$ cat src/rtl/stonyman_scan_sequencer.sv
// stonyman_scan_sequencer
//
// Frame-level scheduler for the Stonyman imager and its serial-ADC capture
// controller. Walks the pixel array row by row by pulsing the imager pointer
// lines, lets the analog output settle at each pixel, requests one ADC
// capture, and moves on as soon as the ADC reports end of track so that
// addressing of the next pixel overlaps with conversion of the current one.
//
// Ports:
//   clk               system clock
//   reset             synchronous, active-high reset
//   frame_start       request a full-frame scan (accepted only when idle)
//   frame_abort       stop the current frame immediately
//   adc_capture_done  1-cycle end-of-track pulse from the ADC controller
//   adc_capture_start 1-cycle capture request to the ADC controller
//   resv / incv       vertical-pointer reset / increment pulses
//   resp / incp       horizontal-pointer reset / increment pulses
//   row_idx, col_idx  address of the pixel being scanned
//   busy              high whenever a frame is in progress
//   frame_done        1-cycle pulse on normal frame completion
//   frame_error       sticky capture-timeout flag
//
// All outputs are registered: each is decoded from the next-state values so
// that it lines up exactly with the state register.

module stonyman_scan_sequencer #(
  parameter int ROWS          = 112,
  parameter int COLS          = 112,
  parameter int PULSE_CYCLES  = 2,
  parameter int SETTLE_CYCLES = 4,
  parameter int DONE_TIMEOUT  = 200
) (
  input  logic       clk,
  input  logic       reset,
  input  logic       frame_start,
  input  logic       frame_abort,
  input  logic       adc_capture_done,
  output logic       adc_capture_start,
  output logic       resv,
  output logic       incv,
  output logic       resp,
  output logic       incp,
  output logic [7:0] row_idx,
  output logic [7:0] col_idx,
  output logic       busy,
  output logic       frame_done,
  output logic       frame_error
);

  // The down-counter is loaded with N-1 so that a state lasts exactly N cycles.
  localparam logic [7:0] PULSE_LOAD  = 8'(PULSE_CYCLES - 1);
  localparam logic [7:0] SETTLE_LOAD = 8'(SETTLE_CYCLES - 1);
  localparam logic [7:0] DONE_LOAD   = 8'(DONE_TIMEOUT - 1);
  localparam logic [7:0] LAST_ROW    = 8'(ROWS - 1);
  localparam logic [7:0] LAST_COL    = 8'(COLS - 1);

  typedef enum logic [3:0] {
    ST_IDLE,
    ST_RESV,
    ST_RESP,
    ST_SETTLE,
    ST_CAPTURE,
    ST_WAIT_DONE,
    ST_INCP,
    ST_INCV,
    ST_DONE
  } state_e;

  state_e     state_q, state_d;
  logic       phase_q, phase_d;
  logic [7:0] timer_q, timer_d;
  logic [7:0] row_idx_q, row_idx_d;
  logic [7:0] col_idx_q, col_idx_d;
  logic       frame_error_q, frame_error_d;
  logic       resv_q, resv_d;
  logic       incv_q, incv_d;
  logic       resp_q, resp_d;
  logic       incp_q, incp_d;
  logic       capture_q, capture_d;
  logic       busy_q, busy_d;
  logic       frame_done_q, frame_done_d;

  // A pointer-pulse state has two halves: phase 0 drives the line high,
  // phase 1 is the equal-length low gap. The state is left only when the
  // low half has run out.
  logic pulse_last;
  assign pulse_last = (timer_q == 8'd0) && phase_q;

  always_comb begin
    state_d       = state_q;
    phase_d       = phase_q;
    timer_d       = timer_q;
    row_idx_d     = row_idx_q;
    col_idx_d     = col_idx_q;
    frame_error_d = frame_error_q;

    if ((state_q == ST_RESV) || (state_q == ST_RESP) ||
        (state_q == ST_INCP) || (state_q == ST_INCV)) begin
      if (timer_q != 8'd0) begin
        timer_d = timer_q - 8'd1;
      end else if (!phase_q) begin
        phase_d = 1'b1;
        timer_d = PULSE_LOAD;
      end
    end

    case (state_q)
      ST_IDLE: begin
        if (frame_start) begin
          frame_error_d = 1'b0;
          row_idx_d     = 8'd0;
          col_idx_d     = 8'd0;
          state_d       = ST_RESV;
          phase_d       = 1'b0;
          timer_d       = PULSE_LOAD;
        end
      end
      ST_RESV: begin
        if (pulse_last) begin
          state_d = ST_RESP;
          phase_d = 1'b0;
          timer_d = PULSE_LOAD;
        end
      end
      ST_RESP: begin
        col_idx_d = 8'd0;
        if (pulse_last) begin
          state_d = ST_SETTLE;
          timer_d = SETTLE_LOAD;
        end
      end
      ST_SETTLE: begin
        if (timer_q == 8'd0) begin
          state_d = ST_CAPTURE;
        end else begin
          timer_d = timer_q - 8'd1;
        end
      end
      ST_CAPTURE: begin
        state_d = ST_WAIT_DONE;
        timer_d = DONE_LOAD;
      end
      ST_WAIT_DONE: begin
        if (adc_capture_done) begin
          phase_d = 1'b0;
          timer_d = PULSE_LOAD;
          if (col_idx_q < LAST_COL) begin
            state_d = ST_INCP;
          end else if (row_idx_q < LAST_ROW) begin
            state_d = ST_INCV;
          end else begin
            state_d = ST_DONE;
          end
        end else if (timer_q == 8'd0) begin
          frame_error_d = 1'b1;
          state_d       = ST_IDLE;
        end else begin
          timer_d = timer_q - 8'd1;
        end
      end
      ST_INCP: begin
        if (pulse_last) begin
          col_idx_d = col_idx_q + 8'd1;
          state_d   = ST_SETTLE;
          timer_d   = SETTLE_LOAD;
        end
      end
      ST_INCV: begin
        if (pulse_last) begin
          row_idx_d = row_idx_q + 8'd1;
          state_d   = ST_RESP;
          phase_d   = 1'b0;
          timer_d   = PULSE_LOAD;
        end
      end
      ST_DONE: begin
        state_d = ST_IDLE;
      end
      default: begin
        state_d = ST_IDLE;
      end
    endcase

    // Abort overrides everything, including a coincident capture-done, and
    // leaves the indices and the error flag exactly as they were.
    if (frame_abort && (state_q != ST_IDLE)) begin
      state_d       = ST_IDLE;
      phase_d       = 1'b0;
      timer_d       = 8'd0;
      row_idx_d     = row_idx_q;
      col_idx_d     = col_idx_q;
      frame_error_d = frame_error_q;
    end

    resv_d       = (state_d == ST_RESV) && !phase_d;
    resp_d       = (state_d == ST_RESP) && !phase_d;
    incp_d       = (state_d == ST_INCP) && !phase_d;
    incv_d       = (state_d == ST_INCV) && !phase_d;
    capture_d    = (state_d == ST_CAPTURE);
    frame_done_d = (state_d == ST_DONE);
    busy_d       = (state_d != ST_IDLE);
  end

  always_ff @(posedge clk) begin
    if (reset) begin
      state_q       <= ST_IDLE;
      phase_q       <= 1'b0;
      timer_q       <= 8'd0;
      row_idx_q     <= 8'd0;
      col_idx_q     <= 8'd0;
      frame_error_q <= 1'b0;
      resv_q        <= 1'b0;
      incv_q        <= 1'b0;
      resp_q        <= 1'b0;
      incp_q        <= 1'b0;
      capture_q     <= 1'b0;
      busy_q        <= 1'b0;
      frame_done_q  <= 1'b0;
    end else begin
      state_q       <= state_d;
      phase_q       <= phase_d;
      timer_q       <= timer_d;
      row_idx_q     <= row_idx_d;
      col_idx_q     <= col_idx_d;
      frame_error_q <= frame_error_d;
      resv_q        <= resv_d;
      incv_q        <= incv_d;
      resp_q        <= resp_d;
      incp_q        <= incp_d;
      capture_q     <= capture_d;
      busy_q        <= busy_d;
      frame_done_q  <= frame_done_d;
    end
  end

  assign adc_capture_start = capture_q;
  assign resv              = resv_q;
  assign incv              = incv_q;
  assign resp              = resp_q;
  assign incp              = incp_q;
  assign row_idx           = row_idx_q;
  assign col_idx           = col_idx_q;
  assign busy              = busy_q;
  assign frame_done        = frame_done_q;
  assign frame_error       = frame_error_q;

endmodule

$ cat config.mk
export PLATFORM = ihp-sg13g2
export DESIGN_NAME = stonyman_scan_sequencer
export DESIGN_NICKNAME = d
export VERILOG_FILES = /design/src/rtl/stonyman_scan_sequencer.sv
export SDC_FILE = /design/constraint.sdc
export NUM_CORES = 1
export LEC_CHECK = 0
export BUFFER_PORTS_ARGS = -buffer_cell sg13g2_buf_2
export CAP_MARGIN = 20
export CORE_MARGIN = 25
export CORE_UTILIZATION = 32
export CTS_BUF_LIST = sg13g2_buf_8 sg13g2_buf_16
export DETAILED_ROUTE_END_ITERATION = 10
export HOLD_SLACK_MARGIN = 0.12
export PLACE_DENSITY = 0.55
export RECOVER_POWER = 100
export SLEW_MARGIN = 20
export SYNTH_ARGS = -nofsm -noshare
export SYNTH_HDL_FRONTEND = slang
export SYNTH_SLANG_ARGS = --single-unit
$ cat constraint.sdc
create_clock -name clk -period 1.78 [get_ports clk]
set_clock_uncertainty 0.15 [all_clocks]
set_input_delay 0.267 -clock clk [delete_from_list [all_inputs] [get_ports clk]]
set_output_delay 0.267 -clock clk [all_outputs]
set_load 0.005 [all_outputs]
# After elaboration in Yosys (flattened, before gate mapping)
# Index checks and enable logic that the tools add are counted.
# Widths: inputs -> output; s select.
word_totals:
  regBits: 37
  input_bits: 5
  out_inout_bits: 24
  elab_cells: 96
op_classes:
  n_addsub: 3
  order_cmp: 2
  eq_ne: 18
  muxes: 35
  n_bitwise: 1
  reduce_logical: 24
ops:
  columns: ["cell", "count"]
  rows:
  - ["$mux 8", 11]
  - ["$pmux 8 s6", 1]
  - ["$mux 4", 9]
  - ["$eq 4x3->1 const B", 7]
  - ["$pmux 4 s6", 1]
  - ["$pmux 8 s3", 1]
  - ["$add 8x1->8 const B", 2]
  - ["$lt 8x7->1 const B", 2]
  - ["$pmux 8 s2", 1]
  - ["$eq 4x2->1 const B", 3]
  - ["$ne 2x2->1 const B", 5]
  - ["$mux 1", 9]
  - ["$eq 4x1->1 const B", 2]
  - ["$logic_not 8->1", 1]
  - ["$reduce_and 4->1", 2]
  - ["$reduce_bool 4->1", 2]
  - ["$reduce_bool 8->1", 1]
  - ["$sub 8x1->8 const B", 1]
  - ["$logic_and 1x1->1", 6]
  - ["$reduce_or 2->1", 3]
  - ["$reduce_and 5->1", 1]
  - ["$eq 4x4->1 const B", 1]
  - ["$logic_not 4->1", 1]
  - ["$reduce_bool 2->1", 2]
  - ["other kinds (6)", 8]

# Logic depth before layout (Yosys ltp)
# Gate-level depths: netlist of the first run.
logic_depth:
  ltp_word: 10
  depth_mapped: 7
  mapped_depth_nobuf: 5

# Least setup slack after synthesis of the first run
# OpenSTA, ideal clock, no wires.
synth_timing:
  kind: "reg2reg"
  start: "register timer_q[0]"
  end: "register col_idx_q[7] (netlist: col_idx[7])"
  arrival_time_ps: 1099
  required_time_ps: 1504
  setup_slack_ps: 405
  path_stages_with_launch: 7
  synth_period_minus_slack_ps: 1375
  path_cell_list: "dfrbpq_1 -> nor3_2 -> nand4_1 -> buf_4 -> nor4_2 -> nand3b_1 -> a21oi_1"
synth_between:
  elab_chain_len: 4
synth_rtl:
  columns: ["item", "line", "source"]
  rows:
  - ["start: declaration", "71", "logic [7:0] timer_q, timer_d;"]
  - ["start signal: assignment", "222", "timer_q <= timer_d;"]
  - ["$logic_not 8->1", "87", "assign pulse_last = (timer_q == 8'd0) && phase_q;"]
  - ["$logic_and 1x1->1", "87", null]
  - ["$ne 2x2->1 (no source line)", null, null]
  - ["$reduce_and 4->1 (no source line)", null, null]
  - ["end signal: assignment", "224", "col_idx_q <= col_idx_d;"]
  - ["end: declaration", "73", "logic [7:0] col_idx_q, col_idx_d;"]
# No other way between the ends.
# A chain may end at the register's enable or synchronous reset.

# Final worst setup path of the first run
layout_timing:
  start: "register timer_q[3]"
  end: "register col_idx_q[7] (netlist: col_idx[7])"
# Same word-level chain as after synthesis.

==> results.json, run 1 <==
{
  "combPwrFrac_pct": 10.4,
  "cts_tree": "done",
  "cts.path.max_buffers": 2,
  "highest_count_cells_in_the_layout_ignoring_fill_and_taps": "sg13g2_buf_1 (47), sg13g2_dfrbpq_1 (36), sg13g2_tiehi (36)",
  "cp_slowest_cell": "sg13g2_nor4_2",
  "vdd_drop_max_v": 0.00323,
  "fp.dieH_microns": 165,
  "detail_route.first_pass.iterations": 4,
  "number_of_sinks_on_the_clock_net": 36,
  "run_status": "finished, final reports clean",
  "wire_length_of_the_first_global_routing_pass_microns": 14300,
  "rsz0062_at_grt": "no",
  "cp_num_buf_inv": 1,
  "ant_nets": 0,
  "worstPathRequired_ns": 1.67,
  "path_clk_slew_ns": 0.03,
  "min_delay_worst_type": "input port to flip-flop",
  "placementRows": 29,
  "power.switching_fraction_pct": 19.5,
  "power.share.sequential_pct": 58.1,
  "overflow_after_grt": 0,
  "seq_area_frac_synth_pct": 41.8,
  "avg_wl_per_cell_microns": 23.3,
  "max_clock_freq_ghz": 0.629,
  "htree_levels": 3,
  "place_hpwl_microns": 6760,
  "power-per-cell-area_nw_per_um2": 394,
  "crit_arrival_ns": 1.48,
  "final-setup-viol-count": 0,
  "hp-start": "frame_abort",
  "initial_antenna_violation_count": 0,
  "final_max_slew_viol_count": 0,
  "layout_commonest_cell": "sg13g2_buf_1",
  "whs_endpoint": "state_q[3]",
  "hold_viol": 0,
  "finalCriticalPeriod_ns": 1.59,
  "die_area_sq_um": 27200,
  "crit_path_max_fanout": 7,
  "floorplan.core_area_sq_um": 12500,
  "drv_fanout": 0,
  "critical_path.endpoint_type": "flip-flop",
  "regToRegStartpoint": "timer_q[3]",
  "switchingPower_uw": 381,
  "synth.cell_area_sq_um": 4220,
  "hold-path-cell-count": 2,
  "numPortBuffers": 28,
  "num-nets-final": 381,
  "synth-seq-cells": 36,
  "finalCoreUtilization_pct": 39.6,
  "floorplan.io_pins": 29,
  "internal-power_uw": 1570,
  "post_drt_via_cell_ratio": 6.03,
  "cap_violations": 0,
  "synthToLayoutAreaGrowth_pct": 17.5,
  "tapcell.inserted": 0,
  "final_tns_setup_ns": 0,
  "critical-path-max-stage-delay_ns": 0.30,
  "post-route-drc-count": 0,
  "power.leakage_uw": 0.481,
  "largest_net_degree_at_the_start_of_global_routing": 9,
  "antennaDiodeCount": 0,
  "r2r_setup_slk_ns": 0.19,
  "total_number_of_vias": 2281,
  "grt.total_usage_pct": 4.66,
  "synth.largest_area_cell": "sg13g2_dfrbpq_1",
  "flip_flop_cell_with_the_highest_count_after_synthesis": "sg13g2_dfrbpq_1",
  "power_uw": 1960,
  "min_period_over_period_pct": 89.3,
  "number_of_buffers_created_by_cts": 9,
  "power.share.clock_pct": 31.5,
  "clkLatencyLatePin_ns": 0.17,
  "startpoint_to_endpoint_class_of_the_critical_path": "flip-flop to flip-flop",
  "synth_warnings": 1,
  "synth_top_area_share_pct": 41.8,
  "die_x_microns": 165,
  "cpLargestDelayFamily": "simple AND/OR/NAND/NOR gates",
  "yosys-top-cells-area": "sg13g2_dfrbpq_1 (42%), sg13g2_a21oi_1 (6.9%), sg13g2_o21ai_1 (5.4%)",
  "initialDrtViolationCount": 140,
  "synthDistinctLibCells": 30,
  "syn-mean-instance-area_sq_um": 14.3,
  "initial_core_util_pct": 33.7,
  "finalWirelength_microns": 8800,
  "cp_cell_sequence": "nor3_2, nand4_1, buf_1, nor4_2, nand3b_1, a21oi_1",
  "cts-resized-gates": 0,
  "worst_pin_slew_ns": 0.397,
  "start_kind": "flip-flop",
  "synth_cells": 296,
  "vias_in_the_first_global_route": 2298,
  "regToRegEndpoint": "col_idx[7]",
  "cts_root_buf": "sg13g2_buf_8",
  "timing.reg2reg.worst_path_depth": 6,
  "slew_headroom_pct": 84.1,
  "final_layout_size_suffix_gt1_share_pct": 4.50,
  "place.gp.congestion": 0.492
}
[logic make-up (layout without fill, tap and decap cells)]
| kind of cell | count (synthesis) | count (layout) | synth area share [%] |
|---|---|---|---|
| compound gates | 73 | 73 | 16.9 |
| xor+xnor | 2 | 2 | 0.688 |
| buf+inv | 29 | 76 | 4.73 |
| flops | 36 | 36 | 41.8 |
| mux | 1 | 1 | 0.430 |
| other cells | 1 | 36 | 0.172 |
| simple gates | 154 | 154 | 35.3 |
[how the worst max path moves through the flow]
stage,slack [ns],depth (start not counted),to,start
after global routing,0.03,6,col_idx[7],timer_q[3]
after floorplan,0.40,6,col_idx[7],timer_q[0]
after detailed placement,0.14,6,col_idx[7],timer_q[3]
after CTS,0.12,6,col_idx[7],timer_q[3]
after global placement,0.18,6,col_idx[7],timer_q[3]
final,0.19,6,col_idx[7],timer_q[3]
[routing by layer]
metal	global-route usage (%)	routed length, microns	vias to the layer above
Metal4	0	235	0
Metal2	10.7	4310	1019
Metal3	8.20	4250	42
Metal5	0	0	-
Metal1	-	-	1220
[registers in the layout, summed over array words and instances, names as in the netlist]
signal	flops
timer_q	8
frame_error	1
resv	1
incv	1
busy	1
adc_capture_start	1
incp	1
col_idx	8
row_idx	8
resp	1
phase_q	1
state_q	4
[synthesized netlist by cell type (all sizes together), types with 3 or more instances]
library cell	n
and4	5
o21ai	25
a22oi	7
or3	3
nor4	16
nor2b	7
inv	12
or4	3
nand4	10
and2	14
buf	17
a221oi	4
a21oi	32
nor3	17
dfrbpq	36
nand2	19
nand3	6
nor2	27
nand3b	6
a21o	5
nand2b	17
[power groups by stage]
stage	clock, uW	combinational [uW]	sequential (uW)
floorplan	0	148	1140
global placement	0	204	1140
detailed placement	0	204	1150
CTS	638	206	1140
global route	676	231	1140
finish	616	204	1140
[layout make-up]
class                      count  area (sq um)
clock buffer                   9           212
timing repair buffer          51           385
inverter                      12          65.3
fill                         835          7560
sequential                    36          1760
clock inverter                 4          21.8
tie                           36           261
multi-input combinational    230          2250
[repair_timing]
action | 4_1_cts | 5_1_grt
setup endpoints to repair | 0 | 1
hold endpoints to repair | 2 | 0
setup buffers | 0 | 0
hold buffers | 1 | 0
[per-stage QoR]
step	area, sq um	hold slack (ns)	cells	worst slack [ns]
2_1_floorplan	4470	0.145	331	0.405
3_3_place_gp	4750	0.173	364	0.184
3_5_place_dp	4750	0.180	364	0.145
4_1_cts	5000	0.148	378	0.125
5_1_grt	4960	0.151	378	0.0337
6_report	4960	0.154	378	0.191
(Power assumes the default switching activity.)
==> run 2: changes to the inputs <==
Settings changed: ABC_AREA set to 1, PLACE_DENSITY 0.55 to 0.56.
==> run 2 against run 1 <==
Sequential power about the same. Register-to-register slack worse by 0.07 ns. Combinational power up 6%. Core utilization up 1.5 points. Cell area down 4.3%. Non-clock buffer count up 6.
==> results.json, run 2 <==
{
  "run_status": "finished, final reports clean",
  "initialDrtViolationCount": 79,
  "crit_arrival_ns": 1.56,
  "cts_root_buf": "sg13g2_buf_8",
  "yosys-top-cells-area": "sg13g2_dfrbpq_1 (46%), sg13g2_nand2_1 (9.3%), sg13g2_a21oi_1 (7.1%)",
  "floorplan.core_area_sq_um": 11500,
  "avg_wl_per_cell_microns": 19.5,
  "numPortBuffers": 28,
  "synthToLayoutAreaGrowth_pct": 23.9,
  "number_of_sinks_on_the_clock_net": 36,
  "synth.cell_area_sq_um": 3830,
  "cts.path.max_buffers": 2,
  "post-synth-top-count-cell": "sg13g2_nand2_1",
  "ys_top_cells_by_count": "sg13g2_nand2_1 (49), sg13g2_inv_1 (47), sg13g2_nor2_1 (37)",
  "path_clk_slew_ns": 0.03,
  "final_layout_size_suffix_gt1_share_pct": 8.12,
  "cts_tree": "done",
  "tapcell.inserted": 0,
  "rsz0062_at_grt": "yes",
  "critical_path.endpoint_type": "flip-flop",
  "worstPathRequired_ns": 1.68,
  "total_number_of_vias": 2039,
  "seq_area_frac_synth_pct": 46.0,
  "htree_levels": 3,
  "finalCriticalPeriod_ns": 1.66,
  "fillCellCount": 779,
  "design_area_sq_um": 4740,
  "power_uw": 1960,
  "place.gp.congestion": 0.487,
  "synth-seq-cells": 36,
  "final_max_slew_viol_count": 0,
  "synthDistinctLibCells": 25,
  "layout.area.seq_sq_um": 1770,
  "dp_worst_setup_slack_ns": 0.0857,
  "wire_length_of_the_first_global_routing_pass_microns": 12000,
  "place_hpwl_microns": 5870,
  "ant_nets": 0,
  "clkLatencyLatePin_ns": 0.17,
  "detailed_place.area_sq_um": 4460,
  "slew_headroom_pct": 90.0,
  "post-route-drc-count": 0,
  "flip_flop_cell_with_the_highest_count_after_synthesis": "sg13g2_dfrbpq_1",
  "floorplan.io_pins": 29,
  "fp.dieH_microns": 159,
  "power-per-cell-area_nw_per_um2": 413,
  "startpoint_to_endpoint_class_of_the_critical_path": "flip-flop to flip-flop",
  "final-setup-viol-count": 0,
  "die_area_sq_um": 25400,
  "number_of_buffers_created_by_cts": 9,
  "die_x_microns": 159,
  "synth.largest_area_cell": "sg13g2_dfrbpq_1",
  "min_period_over_period_pct": 93.3,
  "worst_pin_slew_ns": 0.251,
  "synth_warnings": 1,
  "max_clock_freq_ghz": 0.602,
  "largest_net_degree_at_the_start_of_global_routing": 9,
  "whs_ns": 0.139,
  "initial_antenna_violation_count": 0,
  "drv_fanout": 0,
  "num-nets-final": 397,
  "syn-mean-instance-area_sq_um": 13.2,
  "power.leakage_uw": 0.431,
  "initial_core_util_pct": 33.2,
  "multi_input_area_sq_um": 1780,
  "setup_ws_ns": 0.119,
  "grt.total_usage_pct": 4.17,
  "start_kind": "flip-flop",
  "post_drt_via_cell_ratio": 5.18,
  "crit_path_max_fanout": 7,
  "synth_cells": 291,
  "placementRows": 28,
  "min_delay_worst_type": "flip-flop to flip-flop",
  "layout_commonest_cell": "sg13g2_inv_1",
  "overflow_after_grt": 0,
  "vdd_drop_max_v": 0.00309,
  "finalWirelength_microns": 7700,
  "synth_top_area_share_pct": 46.0,
  "highest_count_cells_in_the_layout_ignoring_fill_and_taps": "sg13g2_inv_1 (51), sg13g2_buf_1 (50), sg13g2_nand2_1 (48)",
  "hold_viol": 0,
  "antennaDiodeCount": 0,
  "cap_violations": 0,
  "vias_in_the_first_global_route": 2016,
  "detail_route.first_pass.iterations": 4,
  "finalCoreUtilization_pct": 41.1
}
run 2: final timing paths:
| path | startpoint | to | slack [ns] | depth (start not counted) |
|---|---|---|---|---|
| worst max register to register | timer_q[0] | row_idx[0] | 0.12 | 10 |
| worst min-delay path | frame_error | frame_error | 0.14 | 2 |
| worst max-delay path | timer_q[0] | row_idx[0] | 0.12 | 10 |
| worst min register to register | frame_error | frame_error | 0.14 | 2 |
run 2: stage by stage:
stage          setup TNS, ns  instances
2_1_floorplan              0        326
3_3_place_gp               0        370
3_5_place_dp               0        370
4_1_cts                    0        384
5_1_grt               -0.166        394
6_report                   0        394
run 2: final cells by class:
class / instances / area share [%]
Sequential cell: 36 / 37.2
Clock inverter: 4 / 0.459
Clock buffer: 9 / 4.47
Multi-Input combinational cell: 204 / 37.6
Timing Repair Buffer: 57 / 9.14
Tie cell: 36 / 5.51
Inverter: 48 / 5.62
run 2: critical path: stages (launching register included):
cell and delay (ns):
sg13g2_dfrbpq_2 0.19, sg13g2_nor2_2 0.08, sg13g2_nand4_1 0.18, sg13g2_nor3_2 0.17, sg13g2_nand3_1 0.16, sg13g2_nand3_1 0.13
sg13g2_nand2b_1 0.09, sg13g2_nor2_2 0.15, sg13g2_buf_1 0.11, sg13g2_o21ai_1 0.06, sg13g2_a21oi_1 0.07
run 2: what timing repair did:
item                                    in CTS  in global routing
hold buffers                                 1                  0
endpoints found under the setup margin       0                 24
hold endpoints to repair                     3                  0
setup buffers                                0                 10
resized for setup                            0                  6
run 2: logic make-up (layout without fill, tap and decap cells):
group / after synthesis / in the layout / synth area share, %
XOR/XNOR: 2 / 2 / 0.758
AND/OR/NAND/NOR: 154 / 154 / 33.9
flip-flops: 36 / 36 / 46.0
other: 1 / 36 / 0.189
buffers and inverters: 50 / 118 / 7.34
AO/OA/AOI/OAI: 48 / 48 / 11.8
run 2: routing by layer:
| metal | global-route usage (%) | wire length [microns] |
|---|---|---|
| Metal5 | 0 | 0 |
| Metal4 | 0 | 94 |
| Metal3 | 6.83 | 3370 |
| Metal2 | 10.2 | 4230 |
run 2: where the power goes:
| group | total (uW) | internal, uW | switching, uW |
|---|---|---|---|
| Combinational | 216 | 83.6 | 132 |
| Sequential | 1130 | 1120 | 9.43 |
| Clock | 611 | 377 | 233 |
| Total | 1960 | 1590 | 375 |
